The PDK used here is IHP SG13G2 with a modified .lib file: the timing, capacitance and power values were changed, while the .lef, .gds and wire RC files are unchanged. All results below are for the modified .lib, and differ from what the original PDK gives.

==> config.mk <==
export PLATFORM = ihp-sg13g2
export DESIGN_NAME = sodor5_dmem_ctrl
export DESIGN_NICKNAME = d
export VERILOG_FILES = /design/src/rtl/sodor5_dmem_pkg.sv /design/src/rtl/sodor5_dmem_lbuf.sv /design/src/rtl/sodor5_dmem_ctrl.sv
export SDC_FILE = /design/constraint.sdc
export NUM_CORES = 1
export LEC_CHECK = 0
export ABC_AREA = 1
export BUFFER_PORTS_ARGS = -buffer_cell sg13g2_buf_2
export CAP_MARGIN = 20
export CELL_PAD_IN_SITES_DETAIL_PLACEMENT = 0
export CELL_PAD_IN_SITES_GLOBAL_PLACEMENT = 1
export CORE_ASPECT_RATIO = 1.5
export CORE_MARGIN = 20
export CORE_UTILIZATION = 51
export CTS_BUF_LIST = sg13g2_buf_4 sg13g2_buf_8
export CTS_CLUSTER_SIZE = 6
export DETAILED_ROUTE_END_ITERATION = 10
export LIB_FILES = /design/modified/sg13g2_stdcell_typ_1p20V_25C.lib
export PLACE_DENSITY_LB_ADDON = 0.1
export SETUP_SLACK_MARGIN = 0.1
export SKIP_LAST_GASP = 1
export SYNTH_ARGS = -nofsm -noshare
export SYNTH_HDL_FRONTEND = slang
export SYNTH_SLANG_ARGS = --single-unit
==> constraint.sdc <==
create_clock -name clk -period 3.4 [get_ports clk]
set_input_delay 0.68 -clock clk [delete_from_list [all_inputs] [get_ports clk]]
set_output_delay 0.68 -clock clk [all_outputs]
set_load 0.02 [all_outputs]
==> src/rtl/sodor5_dmem_pkg.sv <==
// Shared constants and lane helpers for the sodor5 data-memory controller.
package sodor5_dmem_pkg;

  localparam logic [1:0] ST_IDLE = 2'd0;
  localparam logic [1:0] ST_BUSY = 2'd1;
  localparam logic [1:0] ST_RESP = 2'd2;

  localparam logic FCN_LD = 1'b0;
  localparam logic FCN_ST = 1'b1;

  localparam logic [2:0] F3_B  = 3'b000;
  localparam logic [2:0] F3_H  = 3'b001;
  localparam logic [2:0] F3_W  = 3'b010;
  localparam logic [2:0] F3_BU = 3'b100;
  localparam logic [2:0] F3_HU = 3'b101;

  // Misalignment or a funct3 that is not legal for the given direction.
  function automatic logic access_err(input logic fcn, input logic [2:0] f3, input logic [1:0] off);
    logic err;
    case (f3)
      F3_B:    err = 1'b0;
      F3_H:    err = off[0];
      F3_W:    err = (off != 2'b00);
      F3_BU:   err = (fcn == FCN_ST);
      F3_HU:   err = (fcn == FCN_ST) || off[0];
      default: err = 1'b1;
    endcase
    return err;
  endfunction

  function automatic logic [3:0] lane_mask(input logic [2:0] f3, input logic [1:0] off);
    logic [3:0] m;
    case (f3[1:0])
      2'b00:   m = 4'b0001 << off;
      2'b01:   m = 4'b0011 << {off[1], 1'b0};
      default: m = 4'b1111;
    endcase
    return m;
  endfunction

  function automatic logic [31:0] load_extend(input logic [2:0] f3, input logic [1:0] off,
                                              input logic [31:0] word);
    logic [31:0] s;
    logic [31:0] r;
    s = word >> {off, 3'b000};
    case (f3)
      F3_B:    r = {{24{s[7]}}, s[7:0]};
      F3_H:    r = {{16{s[15]}}, s[15:0]};
      F3_BU:   r = {24'd0, s[7:0]};
      F3_HU:   r = {16'd0, s[15:0]};
      default: r = word;
    endcase
    return r;
  endfunction

  function automatic logic [31:0] merge_bytes(input logic [31:0] old_word, input logic [31:0] new_word,
                                              input logic [3:0] mask);
    logic [31:0] r;
    for (int i = 0; i < 4; i++) begin
      r[8*i +: 8] = mask[i] ? new_word[8*i +: 8] : old_word[8*i +: 8];
    end
    return r;
  endfunction

endpackage

==> src/rtl/sodor5_dmem_lbuf.sv <==
// Single-entry load buffer: hit compare on lookup, fill on load, byte-merge on store.
module sodor5_dmem_lbuf
  import sodor5_dmem_pkg::*;
#(
  parameter int IDX_W = 4
) (
  input  logic             clk,
  input  logic             reset_n,
  input  logic [IDX_W-1:0] lookup_idx,
  output logic             hit,
  output logic [31:0]      hit_data,
  input  logic             fill_en,
  input  logic [IDX_W-1:0] fill_idx,
  input  logic [31:0]      fill_data,
  input  logic             wr_en,
  input  logic [IDX_W-1:0] wr_idx,
  input  logic [3:0]       wr_mask,
  input  logic [31:0]      wr_data
);

  logic             entry_vld;
  logic [IDX_W-1:0] entry_idx;
  logic [31:0]      entry_dat;

  assign hit      = entry_vld && (entry_idx == lookup_idx);
  assign hit_data = entry_dat;

  always_ff @(posedge clk or negedge reset_n) begin
    if (!reset_n) begin
      entry_vld <= 1'b0;
      entry_idx <= '0;
      entry_dat <= '0;
    end else if (fill_en) begin
      entry_vld <= 1'b1;
      entry_idx <= fill_idx;
      entry_dat <= fill_data;
    end else if (wr_en && entry_vld && (wr_idx == entry_idx)) begin
      entry_dat <= merge_bytes(entry_dat, wr_data, wr_mask);
    end
  end

endmodule

==> src/rtl/sodor5_dmem_ctrl.sv <==
// Multi-cycle data-memory controller behind the sodor5 MEM stage; each access takes LATENCY cycles.
// Defining SODOR5_DMEM_LBUF_EN adds a single-entry load buffer that answers repeat loads in one cycle.
module sodor5_dmem_ctrl
  import sodor5_dmem_pkg::*;
#(
  parameter int XLEN       = 32,
  parameter int DEPTH_LOG2 = 4,
  parameter int LATENCY    = 4
) (
  input  logic            clk,
  input  logic            reset_n,
  input  logic            req_valid,
  output logic            req_ready,
  input  logic            req_fcn,
  input  logic [2:0]      req_funct3,
  input  logic [XLEN-1:0] req_addr,
  input  logic [XLEN-1:0] req_data,
  output logic            resp_valid,
  output logic [XLEN-1:0] resp_data,
  output logic            resp_err,
  output logic            busy
);

  localparam int         DEPTH    = 1 << DEPTH_LOG2;
  localparam int         AW       = DEPTH_LOG2 + 2;
  localparam logic [3:0] CNT_INIT = (LATENCY > 1) ? 4'(LATENCY - 2) : 4'd0;
  localparam bit         DIRECT   = (LATENCY == 1);

  logic [1:0]            state;
  logic [3:0]            cnt;
  logic                  r_fcn;
  logic [2:0]            r_f3;
  logic [AW-1:0]         r_addr;
  logic [31:0]           r_data;
  logic [31:0]           mem [DEPTH];

  logic                  accept;
  logic                  hit;
  logic [31:0]           hit_data;
  logic                  go_resp;
  logic                  a_fcn;
  logic [2:0]            a_f3;
  logic [AW-1:0]         a_addr;
  logic [31:0]           a_data;
  logic [DEPTH_LOG2-1:0] a_idx;
  logic                  a_err;
  logic [3:0]            a_mask;
  logic [31:0]           a_word;
  logic [31:0]           st_word;
  logic                  unused_addr;

  assign unused_addr = ^req_addr[XLEN-1:AW];

  assign req_ready  = (state == ST_IDLE);
  assign resp_valid = (state == ST_RESP);
  assign busy       = (state != ST_IDLE);
  assign accept     = (state == ST_IDLE) && req_valid;

  // Direct IDLE->RESP paths perform the access with the live request, others use the latched copy.
  always_comb begin
    a_fcn  = r_fcn;
    a_f3   = r_f3;
    a_addr = r_addr;
    a_data = r_data;
    if (state == ST_IDLE) begin
      a_fcn  = req_fcn;
      a_f3   = req_funct3;
      a_addr = req_addr[AW-1:0];
      a_data = req_data[31:0];
    end
  end

  assign a_idx   = a_addr[AW-1:2];
  assign a_err   = access_err(a_fcn, a_f3, a_addr[1:0]);
  assign a_mask  = lane_mask(a_f3, a_addr[1:0]);
  assign st_word = a_data << {a_addr[1:0], 3'b000};
  assign a_word  = (accept && hit) ? hit_data : mem[a_idx];
  assign go_resp = (accept && (DIRECT || hit)) || ((state == ST_BUSY) && (cnt == 4'd0));

`ifdef SODOR5_DMEM_LBUF_EN
  logic lb_hit;

  sodor5_dmem_lbuf #(.IDX_W(DEPTH_LOG2)) u_lbuf (
    .clk        (clk),
    .reset_n    (reset_n),
    .lookup_idx (a_idx),
    .hit        (lb_hit),
    .hit_data   (hit_data),
    .fill_en    (go_resp && (a_fcn == FCN_LD) && !a_err),
    .fill_idx   (a_idx),
    .fill_data  (a_word),
    .wr_en      (go_resp && (a_fcn == FCN_ST) && !a_err),
    .wr_idx     (a_idx),
    .wr_mask    (a_mask),
    .wr_data    (st_word)
  );

  assign hit = lb_hit && (a_fcn == FCN_LD) && !a_err;
`else
  assign hit      = 1'b0;
  assign hit_data = '0;
`endif

  always_ff @(posedge clk or negedge reset_n) begin
    if (!reset_n) begin
      state  <= ST_IDLE;
      cnt    <= '0;
      r_fcn  <= FCN_LD;
      r_f3   <= '0;
      r_addr <= '0;
      r_data <= '0;
    end else begin
      case (state)
        ST_IDLE: begin
          if (req_valid) begin
            r_fcn  <= req_fcn;
            r_f3   <= req_funct3;
            r_addr <= req_addr[AW-1:0];
            r_data <= req_data[31:0];
            if (DIRECT || hit) begin
              state <= ST_RESP;
            end else begin
              cnt   <= CNT_INIT;
              state <= ST_BUSY;
            end
          end
        end
        ST_BUSY: begin
          if (cnt == 4'd0) state <= ST_RESP;
          else             cnt   <= cnt - 4'd1;
        end
        default: state <= ST_IDLE;
      endcase
    end
  end

  // Memory and response registers update together on the edge that enters RESP.
  always_ff @(posedge clk or negedge reset_n) begin
    if (!reset_n) begin
      resp_data <= '0;
      resp_err  <= 1'b0;
      for (int i = 0; i < DEPTH; i++) mem[i] <= '0;
    end else if (go_resp) begin
      resp_err  <= a_err;
      resp_data <= (a_err || (a_fcn == FCN_ST)) ? '0 : XLEN'(load_extend(a_f3, a_addr[1:0], a_word));
      if (!a_err && (a_fcn == FCN_ST)) begin
        mem[a_idx] <= merge_bytes(mem[a_idx], st_word, a_mask);
      end
    end else if (state == ST_RESP) begin
      resp_data <= '0;
      resp_err  <= 1'b0;
    end
  end

endmodule

==> ihp-sg13g2_excerpts/config.mk <==
# Some lines of ihp-sg13g2/config.mk
# The design's config.mk overrides what is set with ?=.
export DONT_USE_CELLS += \
sg13g2_lgcp_1 \
sg13g2_sighold \
sg13g2_slgcp_1 \
sg13g2_dfrbp_2
export MIN_ROUTING_LAYER    ?= Metal2
export MAX_ROUTING_LAYER    ?= Metal5
==> ihp-sg13g2_excerpts/tech.lef <==
# Some lines of ihp-sg13g2/lef/sg13g2_tech.lef
LAYER Metal2
  TYPE ROUTING ;
  DIRECTION VERTICAL ;
  PITCH 0.48 ;
  WIDTH 0.20 ;
END Metal2
LAYER Metal3
  TYPE ROUTING ;
  DIRECTION HORIZONTAL ;
  PITCH 0.42 ;
  WIDTH 0.20 ;
END Metal3
LAYER Metal4
  TYPE ROUTING ;
  DIRECTION VERTICAL ;
  PITCH 0.48 ;
  WIDTH 0.20 ;
END Metal4
LAYER Metal5
  TYPE ROUTING ;
  DIRECTION HORIZONTAL ;
  PITCH 0.42 ;
  WIDTH 0.20 ;
END Metal5
# Some lines of ihp-sg13g2/lef/sg13g2_stdcell.lef
SITE CoreSite
  CLASS CORE ;
  SIZE 0.48 BY 3.78 ;
END CoreSite
==> ihp-sg13g2_excerpts/setRC.tcl <==
# Some lines of ihp-sg13g2/setRC.tcl
# kohm/um and pF/um, for estimates until the routed wires are extracted.
set_layer_rc -layer Metal2 -resistance 2.53519E-03 -capacitance 1.69121E-04
set_layer_rc -layer Metal3 -resistance 1.54329E-03 -capacitance 1.82832E-04
set_layer_rc -layer Metal4 -resistance 6.31424E-04 -capacitance 1.66454E-04
set_layer_rc -layer Metal5 -resistance 6.84051E-04 -capacitance 8.57431E-05
set_wire_rc -signal -resistance 2.07259E-03 -capacitance 1.73072E-04
set_wire_rc -clock -resistance 2.48603E-03 -capacitance 1.44812E-04
==> ihp-sg13g2_excerpts/modified/cells.lib <==
/* modified .lib: these are not the original PDK's values */
/* Excerpt of the modified library that the flow read. It holds, for a selection of cell families,
   the type with the most instances after synthesis of the first run. Some cells of the worst setup
   path after layout of the first run are included. Delay tables are given for some arcs of that
   path, cut to the rows and columns near its slews and loads. Where several tables fit an arc's
   edges, the slowest sets its delay; tables that set no delay on this path are left out. Further
   tables are examples, with their first few index points only. Everything else is left out. */
/* /design/modified/sg13g2_stdcell_typ_1p20V_25C.lib (modified) */
library (sg13g2_stdcell_typ_1p20V_25C) {
  delay_model : table_lookup;
  capacitive_load_unit (1,pf);
  leakage_power_unit : "1pW";
  time_unit : "1ns";
  voltage_unit : "1V";
  input_threshold_pct_fall : 50;
  input_threshold_pct_rise : 50;
  nom_voltage : 1.2;
  output_threshold_pct_fall : 50;
  output_threshold_pct_rise : 50;
  slew_lower_threshold_pct_fall : 20;
  slew_lower_threshold_pct_rise : 20;
  slew_upper_threshold_pct_fall : 80;
  slew_upper_threshold_pct_rise : 80;
  power_lut_template (POWER_7x7ds1) {
    variable_1 : input_transition_time;
    variable_2 : total_output_net_capacitance;
  }
  lu_table_template (TIMING_DELAY_7x7ds1) {
    variable_1 : input_net_transition;
    variable_2 : total_output_net_capacitance;
  }
  power_lut_template (passive_POWER_7x1ds1) {
    variable_1 : input_transition_time;
  }
  cell (sg13g2_a21oi_1) {
    area : 9.072;
    cell_leakage_power : 144.241;
    pin (Y) {
      direction : "output";
      function : "!((A1*A2)+B1)";
      internal_power () {
        related_pin : "B1";
        rise_power (POWER_7x7ds1) {
          index_1 ("0.0186, 0.0966");
          index_2 ("0.001, 0.0234, 0.039");
          values ( \
            "0.00141106, 0.0016926, 0.00166662", \
            "0.00137366, 0.00153601, 0.00156623" \
          );
        }
      }
    }
    pin (A1) {
      direction : "input";
      capacitance : 0.00217002;
    }
    pin (A2) {
      direction : "input";
      capacitance : 0.00219563;
    }
    pin (B1) {
      direction : "input";
      capacitance : 0.00207237;
    }
  }
  cell (sg13g2_a221oi_1) {
    area : 14.5152;
    pin (Y) {
      direction : "output";
      function : "!((A1*A2)+(B1*B2)+C1)";
      timing () {
        related_pin : "B1";
        timing_sense : negative_unate;
        timing_type : combinational;
        when : "(A1 * !A2 * B2 * !C1)";
        cell_rise (TIMING_DELAY_7x7ds1) {
          index_1 ("0.0186, 0.0966");
          index_2 ("0.001, 0.0234");
          values ( \
            "0.122158, 0.379177", \
            "0.156294, 0.417216" \
          );
        }
      }
    }
    pin (A1) {
      direction : "input";
      capacitance : 0.00213592;
    }
    pin (A2) {
      direction : "input";
      capacitance : 0.00216178;
    }
    pin (B1) {
      direction : "input";
      capacitance : 0.00210566;
    }
    pin (B2) {
      direction : "input";
      capacitance : 0.00217482;
    }
    pin (C1) {
      direction : "input";
      capacitance : 0.00205625;
    }
  }
  cell (sg13g2_and3_1) {
    area : 12.7008;
    cell_leakage_power : 219.993;
    pin (X) {
      direction : "output";
      function : "(A*B*C)";
      timing () {
        related_pin : "A";
        timing_sense : positive_unate;
        timing_type : combinational;
        cell_rise (TIMING_DELAY_7x7ds1) {
          index_1 ("0.0186, 0.0966, 0.174");
          index_2 ("0.001, 0.0234, 0.039");
          values ( \
            "0.150134, 0.276398, 0.349817", \
            "0.203239, 0.330356, 0.404255", \
            "0.241898, 0.371578, 0.445514" \
          );
        }
      }
    }
    pin (A) {
      direction : "input";
      capacitance : 0.00240893;
    }
    pin (B) {
      direction : "input";
      capacitance : 0.00238869;
    }
    pin (C) {
      direction : "input";
      capacitance : 0.00239636;
    }
  }
  cell (sg13g2_buf_1) {
    area : 7.2576;
    pin (X) {
      direction : "output";
      function : "A";
      timing () {
        related_pin : "A";
        timing_sense : positive_unate;
        timing_type : combinational;
        cell_fall (TIMING_DELAY_7x7ds1) {
          index_1 ("0.0186, 0.0966, 0.174");
          index_2 ("0.001, 0.0234, 0.039");
          values ( \
            "0.0595491, 0.121917, 0.161335", \
            "0.0965939, 0.160614, 0.200106", \
            "0.119126, 0.184714, 0.22433" \
          );
        }
      }
    }
    pin (A) {
      direction : "input";
      capacitance : 0.00210495;
    }
  }
  cell (sg13g2_buf_8) {
    area : 23.5872;
    cell_leakage_power : 1066.74;
    pin (X) {
      direction : "output";
      function : "A";
    }
    pin (A) {
      direction : "input";
      capacitance : 0.00796618;
    }
  }
  cell (sg13g2_dfrbpq_1) {
    area : 48.9888;
    cell_leakage_power : 530.937;
    pin (Q) {
      direction : "output";
      function : "IQ";
    }
    pin (CLK) {
      direction : "input";
      capacitance : 0.00232653;
      internal_power () {
        rise_power (passive_POWER_7x1ds1) {
          index_1 ("0.0186, 0.0966, 0.174");
          values ( \
            "0.00673855, 0.0065029, 0.00651901" \
          );
        }
      }
    }
    pin (D) {
      direction : "input";
      capacitance : 0.00119248;
    }
    pin (RESET_B) {
      direction : "input";
      capacitance : 0.00427279;
    }
    ff (IQ,IQN) {
      clear : "RESET_B'";
      clocked_on : "CLK";
      next_state : "D";
    }
  }
  cell (sg13g2_dfrbpq_2) {
    area : 50.8032;
    pin (Q) {
      direction : "output";
      function : "IQ";
      timing () {
        related_pin : "CLK";
        timing_sense : non_unate;
        timing_type : rising_edge;
        cell_fall (TIMING_DELAY_7x7ds1) {
          index_1 ("0.0186, 0.0966");
          index_2 ("0.001, 0.0468, 0.078");
          values ( \
            "0.27021, 0.371254, 0.428049", \
            "0.331084, 0.432012, 0.488869" \
          );
        }
      }
    }
    pin (CLK) {
      direction : "input";
      capacitance : 0.00233441;
    }
    pin (D) {
      direction : "input";
      capacitance : 0.00119556;
    }
    pin (RESET_B) {
      direction : "input";
      capacitance : 0.0043098;
    }
    ff (IQ,IQN) {
      clear : "RESET_B'";
      clocked_on : "CLK";
      next_state : "D";
    }
  }
  cell (sg13g2_inv_1) {
    area : 5.4432;
    cell_leakage_power : 87.5744;
    pin (Y) {
      direction : "output";
      function : "!(A)";
    }
    pin (A) {
      direction : "input";
      capacitance : 0.00283878;
    }
  }
  cell (sg13g2_inv_8) {
    area : 18.144;
    pin (Y) {
      direction : "output";
      function : "!(A)";
      timing () {
        related_pin : "A";
        timing_sense : negative_unate;
        timing_type : combinational;
        cell_fall (TIMING_DELAY_7x7ds1) {
          index_1 ("0.174, 0.3294, 0.6408");
          index_2 ("0.001, 0.1872, 0.312");
          values ( \
            "0.0662107, 0.259633, 0.336107", \
            "0.0824588, 0.346467, 0.445067", \
            "0.104316, 0.474734, 0.608194" \
          );
        }
      }
    }
    pin (A) {
      direction : "input";
      capacitance : 0.0222262;
    }
  }
  cell (sg13g2_mux2_1) {
    area : 18.144;
    cell_leakage_power : 216.778;
    pin (X) {
      direction : "output";
      function : "(!S*A0)+(S*A1)";
      timing () {
        related_pin : "A0";
        timing_sense : positive_unate;
        timing_type : combinational;
        cell_rise (TIMING_DELAY_7x7ds1) {
          index_1 ("0.0186, 0.0966, 0.174");
          index_2 ("0.001, 0.0234, 0.039");
          values ( \
            "0.0987584, 0.187037, 0.242526", \
            "0.143152, 0.231846, 0.287456", \
            "0.173361, 0.263172, 0.31896" \
          );
        }
      }
    }
    pin (A0) {
      direction : "input";
      capacitance : 0.00208541;
    }
    pin (A1) {
      direction : "input";
      capacitance : 0.00216346;
    }
    pin (S) {
      direction : "input";
      capacitance : 0.00378773;
    }
  }
  cell (sg13g2_nand2_1) {
    area : 7.2576;
    cell_leakage_power : 96.6823;
    pin (Y) {
      direction : "output";
      function : "!(A*B)";
    }
    pin (A) {
      direction : "input";
      capacitance : 0.00282821;
    }
    pin (B) {
      direction : "input";
      capacitance : 0.00291856;
    }
  }
  cell (sg13g2_nand2_2) {
    area : 10.8864;
    pin (Y) {
      direction : "output";
      function : "!(A*B)";
      timing () {
        related_pin : "A";
        timing_sense : negative_unate;
        timing_type : combinational;
        cell_fall (TIMING_DELAY_7x7ds1) {
          index_1 ("0.0186, 0.0966, 0.174, 0.3294");
          index_2 ("0.001, 0.0468, 0.078");
          values ( \
            "0.0427489, 0.19787, 0.300277", \
            "0.0749429, 0.261623, 0.365274", \
            "0.0931075, 0.316998, 0.427008", \
            "0.117557, 0.404122, 0.532724" \
          );
        }
      }
    }
    pin (A) {
      direction : "input";
      capacitance : 0.00547979;
    }
    pin (B) {
      direction : "input";
      capacitance : 0.00559887;
    }
  }
  cell (sg13g2_nor2_1) {
    area : 7.2576;
    cell_leakage_power : 98.679;
    pin (Y) {
      direction : "output";
      function : "!(A+B)";
      internal_power () {
        related_pin : "B";
        rise_power (POWER_7x7ds1) {
          index_1 ("0.0186, 0.0966, 0.174");
          index_2 ("0.001, 0.0234");
          values ( \
            "0.0019538, 0.00231924", \
            "0.00188083, 0.00209769", \
            "0.00201561, 0.00207834" \
          );
        }
      }
    }
    pin (A) {
      direction : "input";
      capacitance : 0.00301027;
    }
    pin (B) {
      direction : "input";
      capacitance : 0.00288987;
    }
  }
  cell (sg13g2_nor2_2) {
    area : 10.8864;
    pin (Y) {
      direction : "output";
      function : "!(A+B)";
      timing () {
        related_pin : "A";
        timing_sense : negative_unate;
        timing_type : combinational;
        cell_rise (TIMING_DELAY_7x7ds1) {
          index_1 ("0.0186, 0.0966, 0.174");
          index_2 ("0.001, 0.0234, 0.039");
          values ( \
            "0.0618495, 0.166739, 0.237949", \
            "0.0984831, 0.21493, 0.28739", \
            "0.117107, 0.252346, 0.329033" \
          );
        }
      }
    }
    pin (A) {
      direction : "input";
      capacitance : 0.00574529;
    }
    pin (B) {
      direction : "input";
      capacitance : 0.00554828;
    }
  }
  cell (sg13g2_o21ai_1) {
    area : 9.072;
    cell_leakage_power : 98.7792;
    pin (Y) {
      direction : "output";
      function : "!((A1+A2)*B1)";
      timing () {
        related_pin : "A1";
        timing_sense : negative_unate;
        timing_type : combinational;
        cell_rise (TIMING_DELAY_7x7ds1) {
          index_1 ("0.0186, 0.0966");
          index_2 ("0.001, 0.0234, 0.039");
          values ( \
            "0.0888992, 0.297424, 0.440209", \
            "0.126813, 0.340523, 0.483684" \
          );
        }
      }
    }
    pin (A1) {
      direction : "input";
      capacitance : 0.00242752;
    }
    pin (A2) {
      direction : "input";
      capacitance : 0.00240523;
    }
    pin (B1) {
      direction : "input";
      capacitance : 0.00231093;
    }
  }
  cell (sg13g2_or4_1) {
    area : 14.5152;
    cell_leakage_power : 168.788;
    pin (X) {
      direction : "output";
      function : "(A+B+C+D)";
      timing () {
        related_pin : "A";
        timing_sense : positive_unate;
        timing_type : combinational;
        cell_rise (TIMING_DELAY_7x7ds1) {
          index_1 ("0.0186, 0.0966");
          index_2 ("0.001, 0.0234, 0.039");
          values ( \
            "0.10065, 0.204415, 0.27025", \
            "0.164839, 0.268376, 0.334234" \
          );
        }
      }
    }
    pin (A) {
      direction : "input";
      capacitance : 0.00175974;
    }
    pin (B) {
      direction : "input";
      capacitance : 0.00169806;
    }
    pin (C) {
      direction : "input";
      capacitance : 0.00167579;
    }
    pin (D) {
      direction : "input";
      capacitance : 0.00161996;
    }
  }
}
The following results are with the modified .lib, not the original.
Word-level counts from Yosys, hierarchy flattened --
Cells that the tools add are included.
Storage, ports and cells: bits of input ports 71, register bits 593, output and inout bits 36, word-level logic and storage cells 88
Operators by class: eq/ne operators 10, magnitude comparators 2, reduce and logical (&&, ||, !) cells 18, bitwise logic cells 1, shift operators 4, multiplexer cells 28, add/subtract/negate cells 1
Operators with widths (number):
- 512-bit bitwise mux | 1
- 32-bit 2-to-1 mux | 7
- 32-bit binary-select mux with 4-bit select | 1
- 32-bit demux with 4-bit select | 1
- 32-bit case mux with 4 select lines | 1
- 8-bit 2-to-1 mux | 4
- 32-bit by 5-bit << shifter with 32-bit output | 1
- 32-bit by 5-bit >> shifter with 16-bit output | 1
- 4-bit case mux with 2 select lines | 2
- 4-bit 2-to-1 mux | 2
- 2-bit nonzero test | 4
- 3-bit equality test, second input constant | 2
- 6-bit 2-to-1 mux | 1
- 2-bit AND reduction | 3
- 5-bit >= comparator, second input constant | 1
- 5-bit by 1-bit less-than comparator with 1-bit output, second input constant | 1
- 4-bit NOT with 5-bit output | 1
- 1-bit case mux with 5 select lines | 1
- 2-bit by 1-bit equality test with 1-bit output, second input constant | 2
- 2-bit logical NOT | 2
- 4-bit logical NOT | 1
- 2-bit 2-to-1 mux | 2
- 2-bit inequality test, second input constant | 2
- 2-bit case mux with 2 select lines | 1
- 14 further kinds | 19

Logic depth before layout (Yosys ltp) --
Gate-level depths: netlist of the first run.
depth in word-level cells 10, gate-level depth with buffers 21

Worst setup path after synthesis of the first run --
OpenSTA, ideal clock, no wires.
path type input to register, start point input port req_addr[1], end point register mem[407] in the netlist's numbering, slack 0.758 ns, required time 3.199 ns, path buffers 6, data arrival time 2.441 ns, stages on the path 18, cells stage by stage inv_1 a21oi_2 buf_4 nor2_2 buf_8 inv_8 nor2b_2 nand2_2 a221oi_1 buf_2 nand2b_2 buf_4 nor2b_2 nor2b_2 buf_8 buf_8 nor2_2 a21oi_2
Between the ends: word-level cells in the longest chain between the ends 6, elaborated cells on any way between the ends 12, classes of those cells shift (3); mux (5); reduce/logical (4)
Ends and longest elaborated chain:
- start: declaration | RTL line sodor5_dmem_ctrl.sv:16 | input logic [XLEN-1:0] req_addr,
- 6-bit 2-to-1 mux * | RTL line sodor5_dmem_ctrl.sv:65 | if (state == ST_IDLE) begin
- parallel branches: the longest is 5 deep, another holds 512-bit bitwise mux
- end signal: indexed assignment | RTL line sodor5_dmem_ctrl.sv:147 | mem[a_idx] <= merge_bytes(mem[a_idx], st_word, a_mask);
- end: declaration | RTL line sodor5_dmem_ctrl.sv:35 | logic [31:0] mem [DEPTH];
Every way passes the cells marked *. A chain may end at the register's enable or synchronous reset.

Worst setup path in the final report of the first run --
start point register state[1], end point register resp_data[6]
Between the ends: word-level cells in the longest chain between the ends 10, elaborated cells on any way between the ends 25, classes of those cells eq/ne (6); shift (1); mux (10); bitwise (1); reduce/logical (7)
Ends and longest elaborated chain:
- start: declaration | RTL line sodor5_dmem_ctrl.sv:29 | logic [1:0] state;
- start signal: assignment | RTL line sodor5_dmem_ctrl.sv:106 | state <= ST_IDLE;
- start signal: assignment | RTL line sodor5_dmem_ctrl.sv:121 | state <= ST_RESP;
- start signal: assignment | RTL line sodor5_dmem_ctrl.sv:124 | state <= ST_BUSY;
- 2-bit logical NOT | RTL line sodor5_dmem_ctrl.sv:65
- 6-bit 2-to-1 mux | RTL line sodor5_dmem_ctrl.sv:65
- 4-bit NOT with 5-bit output (not written as such) | RTL line sodor5_dmem_ctrl.sv:77 | assign a_word = (accept && hit) ? hit_data : mem[a_idx];
- 32-bit binary-select mux with 4-bit select | RTL line sodor5_dmem_ctrl.sv:77
- 32-bit 2-to-1 mux (not written as such) (2 in a row) | RTL line sodor5_dmem_ctrl.sv:77
- 32-bit by 5-bit >> shifter with 16-bit output | RTL line sodor5_dmem_pkg.sv:45 | s = word >> {off, 3'b000};
- 32-bit case mux with 4 select lines | RTL line sodor5_dmem_pkg.sv:46 | case (f3)
- 32-bit 2-to-1 mux | RTL line sodor5_dmem_ctrl.sv:145 | resp_data <= (a_err || (a_fcn == FCN_ST)) ? '0 : XLEN'(load_extend(a_f3, a_addr[1:0], a_word));
- 32-bit 2-to-1 mux | RTL line sodor5_dmem_ctrl.sv:143 | end else if (go_resp) begin
- end signal: assignment | RTL line sodor5_dmem_ctrl.sv:145
- end: declaration | RTL line sodor5_dmem_ctrl.sv:19 | output logic [XLEN-1:0] resp_data,
Parallel ways exist; a longest one is shown, timed or not. The select of a mux whose other input is x is not followed.

The excerpt's cells in the synthesized netlist of the first run --
Cells by type:
- dfrbpq_1 | number 593, area of all instances 29050.4 µm²
- a21oi_1 | number 538, area of all instances 4880.7 µm²
- nor2_1 | number 535, area of all instances 3882.8 µm²
- nand2_1 | number 203, area of all instances 1473.3 µm²
- buf_8 | number 106, area of all instances 2500.2 µm²
- o21ai_1 | number 106, area of all instances 961.6 µm²
- inv_1 | number 70, area of all instances 381.0 µm²
- nor2_2 | number 47, area of all instances 511.7 µm²
- buf_1 | number 34, area of all instances 246.8 µm²
- nand2_2 | number 19, area of all instances 206.8 µm²
- mux2_1 | number 14, area of all instances 254.0 µm²
- or4_1 | number 7, area of all instances 101.6 µm²
- inv_8 | number 2, area of all instances 36.3 µm²
- a221oi_1 | number 1, area of all instances 14.5 µm²
- and3_1 | number 1, area of all instances 12.7 µm²
- types not in the excerpt (15) | number 713, area of all instances 8702.2 µm²
- total | number 2989, area of all instances 53216.7 µm²

Cell delays on the worst setup path of the routed design of the first run --
With extracted wires. A load is pins plus wire; the timer also models wire resistance, so a delay can differ from the table's value at that load.
Launch: path type register to register, clock arrival at the launching flip-flop 0.4420 ns
Arc by arc:
- dfrbpq_2 | arc CLK to Q, edges rise to fall, wire delay to the input 0.0000 ns, input transition 0.0312 ns, fanout 5, load 0.0222 pF, arc delay 0.3265 ns
- nor2_2 | arc A to Y, edges fall to rise, wire delay to the input 0.0004 ns, input transition 0.0754 ns, fanout 2, load 0.0210 pF, arc delay 0.1898 ns
- buf_8 | arc A to X, edges rise to rise, wire delay to the input 0.0001 ns, input transition 0.1672 ns, fanout 8, load 0.0398 pF, arc delay 0.1488 ns
- buf_8 | arc A to X, edges rise to rise, wire delay to the input 0.0010 ns, input transition 0.0434 ns, fanout 2, load 0.0109 pF, arc delay 0.0811 ns
- a21oi_2 | arc A1 to Y, edges rise to fall, wire delay to the input 0.0001 ns, input transition 0.0228 ns, fanout 2, load 0.0106 pF, arc delay 0.0744 ns
- nor2_2 | arc A to Y, edges fall to rise, wire delay to the input 0.0001 ns, input transition 0.0696 ns, fanout 2, load 0.0295 pF, arc delay 0.2264 ns
- inv_8 | arc A to Y, edges rise to fall, wire delay to the input 0.0005 ns, input transition 0.2173 ns, fanout 2, load 0.0088 pF, arc delay 0.0796 ns
- nor2b_2 | arc A to Y, edges fall to rise, wire delay to the input 0.0000 ns, input transition 0.0618 ns, fanout 2, load 0.0099 pF, arc delay 0.1100 ns
- nand2_2 | arc A to Y, edges rise to fall, wire delay to the input 0.0000 ns, input transition 0.0992 ns, fanout 1, load 0.0040 pF, arc delay 0.0877 ns
- a221oi_1 | arc B1 to Y, edges fall to rise, wire delay to the input 0.0000 ns, input transition 0.0899 ns, fanout 2, load 0.0129 pF, arc delay 0.2922 ns
- buf_1 | arc A to X, edges rise to rise, wire delay to the input 0.0001 ns, input transition 0.2826 ns, fanout 1, load 0.0033 pF, arc delay 0.1483 ns
- buf_1 | arc A to X, edges rise to rise, wire delay to the input 0.0000 ns, input transition 0.0382 ns, fanout 1, load 0.0032 pF, arc delay 0.0729 ns
- buf_1 | arc A to X, edges rise to rise, wire delay to the input 0.0000 ns, input transition 0.0268 ns, fanout 1, load 0.0063 pF, arc delay 0.0778 ns
- buf_1 | arc A to X, edges rise to rise, wire delay to the input 0.0001 ns, input transition 0.0395 ns, fanout 1, load 0.0037 pF, arc delay 0.0751 ns
- buf_1 | arc A to X, edges rise to rise, wire delay to the input 0.0000 ns, input transition 0.0289 ns, fanout 1, load 0.0055 pF, arc delay 0.0759 ns
- buf_1 | arc A to X, edges rise to rise, wire delay to the input 0.0001 ns, input transition 0.0359 ns, fanout 1, load 0.0059 pF, arc delay 0.0806 ns
- buf_1 | arc A to X, edges rise to rise, wire delay to the input 0.0001 ns, input transition 0.0378 ns, fanout 1, load 0.0054 pF, arc delay 0.0802 ns
- buf_1 | arc A to X, edges rise to rise, wire delay to the input 0.0001 ns, input transition 0.0361 ns, fanout 1, load 0.0044 pF, arc delay 0.0760 ns
- buf_2 | arc A to X, edges rise to rise, wire delay to the input 0.0000 ns, input transition 0.0318 ns, fanout 2, load 0.0209 pF, arc delay 0.1046 ns
- nand2_2 | arc A to Y, edges rise to fall, wire delay to the input 0.0007 ns, input transition 0.0594 ns, fanout 2, load 0.0212 pF, arc delay 0.1352 ns
- buf_8 | arc A to X, edges fall to fall, wire delay to the input 0.0002 ns, input transition 0.1348 ns, fanout 6, load 0.0352 pF, arc delay 0.1408 ns
- buf_1 | arc A to X, edges fall to fall, wire delay to the input 0.0000 ns, input transition 0.0362 ns, fanout 3, load 0.0113 pF, arc delay 0.0968 ns
- o21ai_1 | arc A1 to Y, edges fall to rise, wire delay to the input 0.0001 ns, input transition 0.0496 ns, fanout 1, load 0.0042 pF, arc delay 0.1344 ns
At the end point: data arrival time 3.3609 ns, required time 3.6080 ns, slack 0.2471 ns

The following results are with the modified .lib, not the original.
==> results of run 1 <==
per-layer routing:
metal,global-route usage (%),up-vias,wire (um)
Metal1,-,12080,-
Metal2,29.27,12100,61500
Metal3,18.62,832,53840
Metal4,1.444,7,8527
Metal5,0,-,36
layout by cell type (no fill, tap or decap), types with 13 or more instances in the layout:
cell / netlist / layout
a21oi_2: 120 / 138
buf_1: 34 / 430
nor3_1: 15 / 14
nor3_2: 24 / 25
buf_2: 95 / 226
a21oi_1: 538 / 520
buf_8: 106 / 213
nand2_2: 19 / 30
mux2_1: 14 / 14
nor2_1: 535 / 527
nand2b_1: 13 / 13
dfrbpq_1: 593 / 592
nand2_1: 203 / 192
o21ai_1: 106 / 106
buf_4: 67 / 70
a22oi_1: 328 / 328
inv_1: 70 / 65
nor2_2: 47 / 55
sequential cells by signal, indices dropped and copies added (netlist names):
signal and flops:
cnt 4, resp_err 1, state 2, resp_data 32
r_f3 3, r_addr 6, mem 512, r_data 32
r_fcn 1
worst max path at each step:
stage / from / to / slack (ns) / cells past startpoint
4_1_cts: state[1]$_DFFE_PN0P_ / mem[110]$_DFFE_PN0P_ / 0.12 / 18
5_1_grt: state[1]$_DFFE_PN0P_ / mem[384]$_DFFE_PN0P_ / 0.06 / 19
6_report: state[1]$_DFFE_PN0P_ / resp_data[6]$_DFFE_PN0P_ / 0.25 / 22
3_5_place_dp: req_addr[2] / resp_data[9]$_DFFE_PN0P_ / -0.19 / 18
3_3_place_gp: req_addr[2] / resp_data[9]$_DFFE_PN0P_ / -0.16 / 18
2_1_floorplan: req_addr[1] / mem[407]$_DFFE_PN0P_ / 0.76 / 18
kinds of logic (layout without fill, tap and decap cells):
group | after synthesis | after routing | synth area share [%]
mux | 14 | 14 | 0.4773
compound gates | 1103 | 1103 | 21.20
flops | 593 | 593 | 54.59
buf+inv | 393 | 1021 | 10.46
simple gates | 886 | 886 | 13.27
layout make-up:
cell class              instances  area [sq um]
flip-flops and latches        593         29050
multi-input cells            2003         18790
fillers                      5461         43000
repair buffers                811          8214
clock buffers                 129          3043
clock inverters                 1         5.443
inverters                      80         500.8
through the flow:
step	setup TNS, ns	util, %
2_1_floorplan	0	-
3_3_place_gp	-4.418	53.64
3_5_place_dp	-10.64	53.64
4_1_cts	0	56.77
5_1_grt	0	58.09
6_report	0	58.09
power groups by stage:
stage | clock network (W) | logic, W | registers [W]
2_1_floorplan | 0 | 0.00581 | 0.00802
3_3_place_gp | 0 | 0.00897 | 0.00815
3_5_place_dp | 0 | 0.00912 | 0.00819
4_1_cts | 0.00426 | 0.00920 | 0.00815
5_1_grt | 0.00453 | 0.0107 | 0.00828
6_report | 0.00426 | 0.00972 | 0.00815
timing repair:
| item | in CTS | in global routing |
|---|---|---|
| pin swaps | 6 | 39 |
| setup endpoints to repair | 237 | 512 |
| gates cloned | 0 | 0 |
| hold buffers | 0 | 0 |
| gates resized for setup | 9 | 182 |
| setup buffers | 18 | 65 |
worst max-delay path, stage by stage (launching register included):
cell	delay [ns]
dfrbpq_2	0.33
nor2_2	0.19
buf_8	0.15
buf_8	0.08
a21oi_2	0.07
nor2_2	0.23
inv_8	0.08
nor2b_2	0.11
nand2_2	0.09
a221oi_1	0.29
buf_1	0.15
buf_1	0.07
buf_1	0.08
buf_1	0.08
buf_1	0.08
buf_1	0.08
buf_1	0.08
buf_1	0.08
buf_2	0.10
nand2_2	0.14
buf_8	0.14
buf_1	0.10
o21ai_1	0.13
==> results.txt, run 1 <==
The area added between synthesis and finish is 11.97%. The floorplan die width is 303.8 um. In this run the core area contains 103 standard-cell rows.

Global routing consumed, over all layers together, 12.02% of the routing resources. Ranked by instance count, the synthesized netlist is headed by dfrbpq_1 (593), a21oi_1 (538), nor2_1 (535). Clock-pin slew was measured on the worst setup and hold paths at 0.03 ns. The total routed wirelength came out at 123900 um.

The total overflow left after global routing is 0. The final reports fail on fanout limit. At the later pin of the worst-skew pair, clock insertion delay measures 0.44 ns. For the final database, setup skew stands at 0.02882 ns. The die area came out at 132300 sq um. The proportion of synthesized chip area in sequential cells is 54.59%.

The first global-routing pass estimated 185000 um of wire. The synthesized design spends more area on one cell type than any other, namely dfrbpq_1. The run finished, with violations left.

The number of placed instances, taps included came out at 3404. The depth of the most critical reg-to-reg path came out at 22. The library cell used as clock root buffer is buf_8. Of the cells placed in the final design, the portion with a size suffix greater than 1 is 21.65%. The via count of the first global-routing pass came out at 24840. By area the synthesized netlist is led by dfrbpq_1 (55%), a21oi_1 (9.2%), nor2_1 (7.3%). The clock sink count is 593.

The max-fanout violation count is 1. The fraction of synthesized cell area taken by the top area cell type came out at 54.59%. The initial cell density of the core is 51.88%.

The leading register cell type out of synthesis is dfrbpq_1. The clock tree from TritonCTS is built. The final-report setup violation count is 0. The yosys synthesis warning count is 1. After synthesis the cells add up to 53230 sq um.

Counting instances, the worst hold path has a depth of 2. Power spread over the standard cell area amounts to 371.4 nW/um^2. The number of buffers created by CTS is 116. The mean cell area of the mapped netlist is 17.81 sq um.

The static leakage came out at 4459 nW. Once detail routing completed, the nets flagged for antenna violations numbered 0. Port buffering added 80 buffers. In this run the critical register-to-register path is launched from state[1]$_DFFE_PN0P_. Summing all placed instances gives a cell area of 55030 sq um. The number of register bits inferred by synthesis is 593.

The number of antenna violations at the first check in global routing came to 0. The placed wire-length estimate after detailed placement came out at 94340 um. The repair_antennas step left the layout with diodes totalling 0. Combinational logic is responsible for 43.9% of the overall power. Net switching is 39.54% of the power. The worst slack on hold paths came out at 0.4667 ns. The final-stage net count is 3676. The setup slack after placement came out at -0.1917 ns. The sequential share of power came out at 36.8%.

For the pin with the worst max-slew slack, the measured transition is 0.4709 ns. During I/O placement, the number of pins put on the boundary was 107. The largest net degree at the start of global routing is 17. The number of DRC violations after detailed-routing iteration 0 came out at 1530.

The filler-free cell count of the finished design came out at 3617. The startpoint identified for the worst hold timing path is resp_data[3]$_DFFE_PN0P_. By startpoint and endpoint, the worst setup path is classified as flop to flop. Measured along the y axis, the die boundary spans 435.7 um.

Power comes to 0.02214 W. The nature of the critical path startpoint is a flop. The flow inserted 0 tap cells.

The number of cells produced by synthesis is 2989. The maximum net fanout on the critical path came out at 8. Setup repair after global routing could not meet its margin everywhere. The synthesized netlist net count is 3060. Across the run, the number of max-cap violations was 0.

The clock period minus worst slack came out at 3.153 ns. For this run, the top clock speed supported by timing is 0.3172 GHz. The power share of the clock group came out at 19.3%.

STA classifies the critical path endpoint as a flop. Dividing the detail-routed wire length by the instance count gives 34.26 um. Data arrives at the worst endpoint at 3.36 ns.

The relative max-transition margin is 81.22%. The number of pins with negative max-slew slack in the final report is 0. The iteration count of the initial detailed-routing pass is 5.

The weighted congestion at the end of routability-driven global placement is 0.5051. The total via count after detailed routing is 25020. The share of the clock period used by the worst path is 92.73%. The count of endpoints failing hold in the final timing report is 0.

Setup slack on the worst reg-to-reg path comes out at 0.25 ns. Synthesis instantiated 30 different standard cells from the library. STA puts the critical path data required time at 3.61 ns. The worst hold path endpoint is resp_data[3]$_DFFE_PN0P_. The worst ir drop on vdd is 0.008088 V. The finished layout cell area came out at 59600 sq um.

Across all setup checks in the final design, the least slack found is 0.2471 ns. The switching component of the power came out at 0.008754 W. The clock passes through at most 3 buffers.

The number of DRC violations after detailed routing came out at 0. The worst register-to-register path ends at resp_data[6]$_DFFE_PN0P_. After floorplanning, the core was sized to cover 102600 sq um. The number of vias per cell after detailed routing came out at 6.916. By instance count, the leading cell after synthesis is dfrbpq_1. The CTS H-tree depth is 4. The worst hold-check path type is flop to flop. The internal portion of the total power is 0.01338 W.
Note: power is estimated with default switching activity, not from simulation.
==> run 2: changes to the inputs <==
--- a/config.mk
+++ b/config.mk
@@ -5,14 +5,13 @@
 export SDC_FILE = /design/constraint.sdc
 export NUM_CORES = 1
 export LEC_CHECK = 0
-export ABC_AREA = 1
 export BUFFER_PORTS_ARGS = -buffer_cell sg13g2_buf_2
 export CAP_MARGIN = 20
 export CELL_PAD_IN_SITES_DETAIL_PLACEMENT = 0
 export CELL_PAD_IN_SITES_GLOBAL_PLACEMENT = 1
 export CORE_ASPECT_RATIO = 1.5
 export CORE_MARGIN = 20
-export CORE_UTILIZATION = 51
+export CORE_UTILIZATION = 52
 export CTS_BUF_LIST = sg13g2_buf_4 sg13g2_buf_8
 export CTS_CLUSTER_SIZE = 6
 export DETAILED_ROUTE_END_ITERATION = 10
The following results are with the modified .lib, not the original.
==> run 2 against run 1 <==
The flow still finishes with violations (fanout limit). Area after synthesis down 0.52%. Power down 8.5%. Clock power about the same. Count of clock-buffer cells in the layout unchanged. Utilization hardly changed. Via count decreased by 12%. Critical path type unchanged.
==> results.txt, run 2 <==
The run finished, with violations left. The final reports fail on fanout limit. In the final design database the tool counted 3210 nets.

Counting the buffers created by CTS gives 116. The number of well-tap cells placed is 0. The number of antenna violations at the first check in global routing is 0.

TritonCTS built the clock tree. The clock drives 593 sinks. STA classifies the critical path endpoint as a flop.

The tree is rooted in a buf_8. The congestion estimate from routability-driven global placement came to 0.4734. The height of the die is 430.8 um. mem holds more flip-flops than any other register.

The nature of the critical path startpoint is a flop. The maximum net fanout on the critical path is 8. The iteration count of the initial detailed-routing pass came out at 4. By instance count, the leading cell after synthesis is dfrbpq_1. The number of max-cap violations is 0. The number of placed instances, taps included is 2992. The max-fanout violation count came to 1.

The combinational share of power is 40.3%. The worst-case IR drop observed on VDD is 0.01681 V. The setup slack after placement is -0.09878 ns.

At the worst endpoint, the arrival time is 3.43 ns. The switching component of the power is 0.006766 W. The internal power contribution came out at 0.01348 W. Yosys attributes the largest share of cell area to dfrbpq_1 (55%), mux4_1 (9.6%), o21ai_1 (9.0%). The finished layout holds 3151 standard cells, fillers aside.

The routed length per placed instance is 36.15 um. The antenna diode instance count came out at 0. The commonest cells after synthesis are dfrbpq_1 (593), nand2_1 (554), o21ai_1 (526). The number of port buffers is 80. The largest individual stage delay along the critical path comes from the cell and2_2. The synthesized design devotes to its leading area cell type 54.87% of total area. For this run, the number of Yosys warnings is 1. The proportion of synthesized chip area in sequential cells came out at 54.87%. The clock-pin slew on the worst setup and hold paths came out at 0.03 ns. The power per cell area is 347.8 nW/um^2. After detailed routing, the total wire length is 113900 um. The fill cell total of the finished layout is 5239. The clock tree skew after final layout is 0.01577 ns. The critical path is of the flop to flop type. Clock latency on the worst-skew pair, taken at its later pin, is 0.43 ns. For this configuration, the core starts out at a cell density of 52.79%. Setup repair after global routing could not meet its margin everywhere. After detailed routing, the number of remaining DRC violations is 0. The synthesized netlist net count came out at 2749. The largest total area in the synthesized netlist belongs to dfrbpq_1. The worst-case clock buffer depth is 3. After clock tree synthesis, the flow added hold-fix buffers numbering 0.

The total overflow left after global routing is 0. The flip-flop count of the largest register after layout is 512. The top-level I/O count is 107. Walking the worst path, the cells encountered are nor2_2 -> inv_8 -> buf_2 -> mux2_2 -> a21o_1 -> nor4_2 -> buf_2 -> and2_2 -> buf_1 -> buf_1 -> buf_1 -> buf_1 -> buf_1 -> buf_1 -> and2_1 -> mux2_1. The transition at the pin with the smallest max-transition slack came out at 0.7042 ns. The number of pins with negative max-slew slack in the final report came to 0. Among the stages of the critical path, the cell type that occurs most often is buf_1. In this run the standard cell core region covers 100300 sq um. The number of placement rows came out at 102.

In the routed layout, each cell is associated on average with a via count of 6.996. The fraction of final layout cells with drive strength greater than 1 came out at 12.47%. In the layout the commonest cells are dfrbpq_1 (593), nand2_1 (549), o21ai_1 (526).

The largest net degree at the start of global routing came out at 17. The floorplan die width is 300.5 um. The power share of the clock group is 20.9%. The overall routing resource usage came out at 11.33%. Summed over all nets, the half-perimeter wirelength after detailed placement is 88590 um. Setup violations remaining at the end of the flow were counted as 0.

The sequential share of power came out at 38.8%. The maximum frequency from static timing analysis is 0.3117 GHz. In this run the cell area of the synthesized design comes to 52950 sq um. The number of cells produced by synthesis came out at 2678. The number of nets with antenna violations after routing came out at 0. The area added between synthesis and finish came out at 9.965%. The clock period minus worst slack came out at 3.209 ns.

The mean cell area of the mapped netlist came out at 19.77 sq um. The first global-routing pass estimated 168200 um of wire. The worst path meets setup with 0.1913 ns of slack. The switching power share of the total came out at 33.42%. The die area is 129500 sq um. On the final layout, the worst hold slack is 0.4527 ns. The H-tree was split into 4 levels. The total via count after detailed routing is 22050. The min-delay analysis places its worst path in the category flop to flop. The required time at the worst-slack endpoint came out at 3.62 ns. The number of DRC violations after detailed-routing iteration 0 came out at 1269. In the synthesized netlist the dominant register cell turns out to be dfrbpq_1.

The via count of the first global-routing pass was 21960. The number of register bits inferred by synthesis is 593. The share of the clock period used by the worst path is 94.37%.

The critical path's largest stage delay came out at 0.32 ns. The library cell used most frequently in the layout, excluding fill and tap cells, is dfrbpq_1. The static leakage came out at 4240 nW. The count of distinct cell types in the synthesized netlist is 32. The count of endpoints failing hold in the final timing report is 0. The largest registers in the layout are mem x512, r_data x32, resp_data x32. The worst pin sits at a relative slew slack of 71.91%.
run 2: cell families (layout without fill, tap and decap cells):
group                  Yosys count  in the layout  share of synthesized area [%]
AOI/OAI and AO/OA              667            667                          11.86
buffers and inverters          381            854                          7.285
DFF                            593            593                          54.87
muxes                          297            297                          15.23
and+or+nand+nor                740            740                          10.76
run 2: stage by stage:
stage / total power (W) / util [%] / TNS [ns] / instance area, sq um
final: 0.02025 / 58.05 / 0 / 58230
after global routing: 0.02137 / 58.05 / -0.06677 / 58230
after floorplan: 0.01330 / - / 0 / 52950
after CTS: 0.02013 / 57.72 / 0 / 57890
after detailed placement: 0.01590 / 54.66 / -4.021 / 54830
after global placement: 0.01574 / 54.66 / -16.59 / 54830
run 2: worst max-delay path: cells and delay by family (launching register included):
kind | cells | cell delay (ns)
flip-flops | 1 | 0.31
AND/OR/NAND/NOR | 4 | 0.92
AO/OA/AOI/OAI | 1 | 0.25
multiplexers | 2 | 0.53
buffers and inverters | 9 | 1.00
run 2: metal layers:
| metal | vias up | share of wire, % | track usage (%) | wire, um |
|---|---|---|---|---|
| Metal5 | - | 0.027 | 0 | 31 |
| Metal4 | 5 | 3.7 | 0.2965 | 4237 |
| Metal3 | 560 | 43 | 17.29 | 48560 |
| Metal2 | 10640 | 54 | 28.89 | 61090 |
| Metal1 | 10840 | - | - | - |
run 2: final cells by class:
cell class	count	area (sq um)	area share (%)
clock buffers	129	3043	5.226
clock inverters	1	5.443	0.009348
inverters	80	448.2	0.7697
multi-input cells	1704	20110	34.53
flip-flops and latches	593	29050	49.89
repair buffers	644	5574	9.573
run 2: repair_timing:
item	CTS	global route
pin swaps	2	11
setup buffers	1	28
setup endpoints to repair	373	433
gates resized for setup	6	42
run 2: power groups by stage:
stage | clock network [W] | registers, W | logic, W
detailed placement | 0 | 0.00792 | 0.00798
floorplan | 0 | 0.00773 | 0.00556
global placement | 0 | 0.00785 | 0.00789
global route | 0.00452 | 0.00798 | 0.00888
CTS | 0.00424 | 0.00786 | 0.00803
finish | 0.00423 | 0.00786 | 0.00816
run 2: final timing paths:
path	startpoint	end	slack, ns	depth (start not counted)
worst max-delay path	state[0]$_DFFE_PN0P_	mem[381]$_DFFE_PN0P_	0.19	16
worst min-delay path	mem[150]$_DFFE_PN0P_	mem[150]$_DFFE_PN0P_	0.45	2
worst max register to register	state[0]$_DFFE_PN0P_	mem[381]$_DFFE_PN0P_	0.19	16
worst min register to register	mem[150]$_DFFE_PN0P_	mem[150]$_DFFE_PN0P_	0.45	2
max in group asynchronous	reset_n	mem[374]$_DFFE_PN0P_	1.67	5
min in group asynchronous	reset_n	mem[396]$_DFFE_PN0P_	0.88	2
==> run 3: changes to the inputs <==
--- a/config.mk
+++ b/config.mk
@@ -5,16 +5,16 @@
 export SDC_FILE = /design/constraint.sdc
 export NUM_CORES = 1
 export LEC_CHECK = 0
-export BUFFER_PORTS_ARGS = -buffer_cell sg13g2_buf_2
 export CAP_MARGIN = 20
 export CELL_PAD_IN_SITES_DETAIL_PLACEMENT = 0
 export CELL_PAD_IN_SITES_GLOBAL_PLACEMENT = 1
 export CORE_ASPECT_RATIO = 1.5
 export CORE_MARGIN = 20
-export CORE_UTILIZATION = 52
+export CORE_UTILIZATION = 53
 export CTS_BUF_LIST = sg13g2_buf_4 sg13g2_buf_8
 export CTS_CLUSTER_SIZE = 6
 export DETAILED_ROUTE_END_ITERATION = 10
+export DONT_BUFFER_PORTS = 1
 export LIB_FILES = /design/modified/sg13g2_stdcell_typ_1p20V_25C.lib
 export PLACE_DENSITY_LB_ADDON = 0.1
 export SETUP_SLACK_MARGIN = 0.1
The following results are with the modified .lib, not the original.
==> run 3 against run 2 <==
The flow finishes with violations (capacitance limit, fanout limit, slew limit). First-iteration DRC count is 6.2% higher. Hold slack got worse by 0.033 ns. Via count down 3.0%. Cell count fell by 6.0%. Utilization shrank 0.28 points. Critical path depth is 15 lower. Register-to-register slack improved by 0.05 ns. Non-clock buffer count down 188. Sequential cell count stayed put. Setup slack worse by 0.15 ns. Count of clock-buffer cells in the layout is the same. Critical endpoint is now r_addr[2]$_DFFE_PN0P_.
==> results.txt, run 3 (synthesis results as in run 2) <==
The run finished, with violations left. The checks that failed: capacitance limit, fanout limit, slew limit. The number of buffers created by CTS is 116.

The floorplan step set the die height to 427.1 um. The floorplan step defined a core boundary enclosing 98410 sq um. The relative max-transition margin came out at -26.52%. The share of the clock period used by the worst path is 98.81%. In the final layout, the registers with the most flip-flops are mem x512, r_data x32, resp_data x32. The antenna diode instance count came out at 0. The path class of the tightest hold or removal check is primary input to async pin.

The number of DRC violations after detailed-routing iteration 0 came out at 1348. The final route contains 21390 vias. The critical path's largest stage delay came out at 0.65 ns.

The clock sink count is 593. The number of pins with negative max-slew slack in the final report is 320. In this run the horizontal extent of the chip is 298.1 um.

Of all nets on the critical path, the largest fanout is 551. The critical path depth is 1. The number of antenna violations at the first check in global routing was 0. The critical path buffer and inverter count came out at 1. The number of placement rows is 101. The number of max-cap violations came out at 1. The number of buffers added to fix hold violations after cts came out at 0. The clock-pin slew on the worst setup and hold paths came out at 0.03 ns. The setup path with the least slack is of type primary input to async pin. The endpoint identified for the worst register-to-register timing path is mem[64]$_DFFE_PN0P_. The count of endpoints failing hold in the final timing report came out at 0.

The iteration count of the initial detailed-routing pass is 5. For the worst setup path, the data arrival time is 2.73 ns. STA classifies the critical path endpoint as an async pin. The number of DRC violations after detailed routing is 0. For this design the top-level I/O count stands at 107.

The analysis attributes to cell leakage a power of 4188 nW. The max-fanout violation count came out at 2. The tree is rooted in a buf_8. The worst register-to-register path begins at state[1]$_DFFE_PN0P_.

The worst setup path startpoint is reset_n. STA classifies the critical path startpoint as a primary input. Wires add up to 109500 um. The critical path goes through buf_8. The number of vias per cell after detailed routing came out at 7.220. The longest clock path from root to sink contains 3 buffers. The placed wire-length estimate after detailed placement came out at 81010 um. The number of port buffers came out at 0. The design received a total of 0 well taps at floorplan. At the pin with the least slew margin, the transition time is 3.172 ns. The slowest stage of the critical path belongs to the cell buf_8. The via count of the first global-routing pass came out at 21480. The register with the most flip-flops in the layout has 512 of them. The CTS H-tree depth came out at 4. The worst reg-to-reg setup slack came out at 0.24 ns.

The initial cell density of the core came out at 53.81%. The first-pass GRT wire length is 163000 um. Between clock sinks in the finished design, the worst skew comes to 0.01664 ns. The overall routing resource usage is 11.04%. The most common cell after layout, fill and taps aside is dfrbpq_1. The critical path ends at r_addr[2]$_DFFE_PN0P_. The worst ir drop on vdd is 0.01747 V.

The final-stage net count came out at 3022. Setup violations remaining at the end of the flow were counted as 0. The die area came out at 127300 sq um.

The required time at the worst-slack endpoint came out at 2.77 ns. The power after layout is 0.02018 W. The insertion delay to the later sink of the worst-skew pair is 0.43 ns. For this design the ratio of total power to cell area is 355.1 nW/um^2.

The largest net degree at the start of global routing is 594. The depth of the most critical reg-to-reg path is 14. The finished layout cell area came out at 56850 sq um. The cell family contributing the most delay on the critical path is buffers and inverters. In the layout the commonest cells are dfrbpq_1 (593), nand2_1 (548), o21ai_1 (526). The sum of overflow across all layers after global routing is 0.

Cells with a size suffix above 1 make up 11.04% of the layout. TritonCTS built the clock tree. Summing all placed instances gives a cell area of 53540 sq um. The routed length per placed instance came out at 36.94 um.

The area added between synthesis and finish is 7.364%. The weighted congestion at the end of routability-driven global placement is 0.5071. mem holds more flip-flops than any other register. The number of nets with antenna violations after routing came out at 0. The clock period minus worst slack is 3.360 ns. The worst slack on hold paths came out at 0.4201 ns.

Cells fill 57.77% of the core in the end. The maximum frequency from static timing analysis is 0.2977 GHz.
run 3: cell count changes in the layout (fill, tap and decap cells not counted), sizes merged:
| cell | change |
|---|---|
| buf | -188 |
run 3: layout make-up:
| cell class | count | area, sq um |
|---|---|---|
| sequential | 593 | 29050 |
| inverter | 80 | 448.2 |
| fill | 5082 | 41560 |
| clock inverter | 1 | 5.443 |
| timing repair buffer | 456 | 4200 |
| multi-input combinational | 1704 | 20100 |
| clock buffer | 129 | 3043 |
run 3: layer usage:
layer	vias to the layer above	GRT usage, %	wire length [um]
Metal5	-	0	6
Metal4	4	0.3999	5211
Metal3	569	17.23	47860
Metal2	10370	27.62	56370
Metal1	10460	-	-
run 3: power breakdown:
part / switching [W] / internal (W)
sequential: 0.000645 / 0.00732
combinational: 0.00433 / 0.00365
clock: 0.00175 / 0.00249
run 3: worst min-delay path by stage:
stage	from	end	slack, ns	cells past startpoint
6_report	reset_n	mem[269]$_DFFE_PN0P_	0.42	0
5_1_grt	req_data[25]	r_data[25]$_DFFE_PN0P_	0.35	1
4_1_cts	req_data[25]	r_data[25]$_DFFE_PN0P_	0.38	1
3_5_place_dp	mem[433]$_DFFE_PN0P_	mem[433]$_DFFE_PN0P_	0.44	2
3_3_place_gp	mem[113]$_DFFE_PN0P_	mem[113]$_DFFE_PN0P_	0.43	2
2_1_floorplan	mem[117]$_DFFE_PN0P_	mem[117]$_DFFE_PN0P_	0.42	2
run 3: worst reg2reg max path: cells and delay by family (launching register included):
| family | cells | stage delay [ns] |
|---|---|---|
| multiplexers | 1 | 0.25 |
| AND/OR/NAND/NOR | 4 | 0.89 |
| AO/OA/AOI/OAI | 2 | 0.40 |
| flip-flops | 1 | 0.35 |
| buffers and inverters | 7 | 1.03 |
run 3: through the flow:
step,setup TNS [ns],instances,setup WS (ns)
after global placement,-2.127,2814,-0.09137
after detailed placement,-1.684,2815,-0.1075
after floorplan,0,2678,0.8108
final,0,2963,0.04043
after CTS,0,2948,0.1090
after global routing,-0.1440,2963,-0.009918
run 3: what timing repair did:
action,CTS,global route
gates resized for setup,11,30
gates cloned,0,0
endpoints found under the setup margin,308,500
pin swaps,3,8
setup buffers,3,14
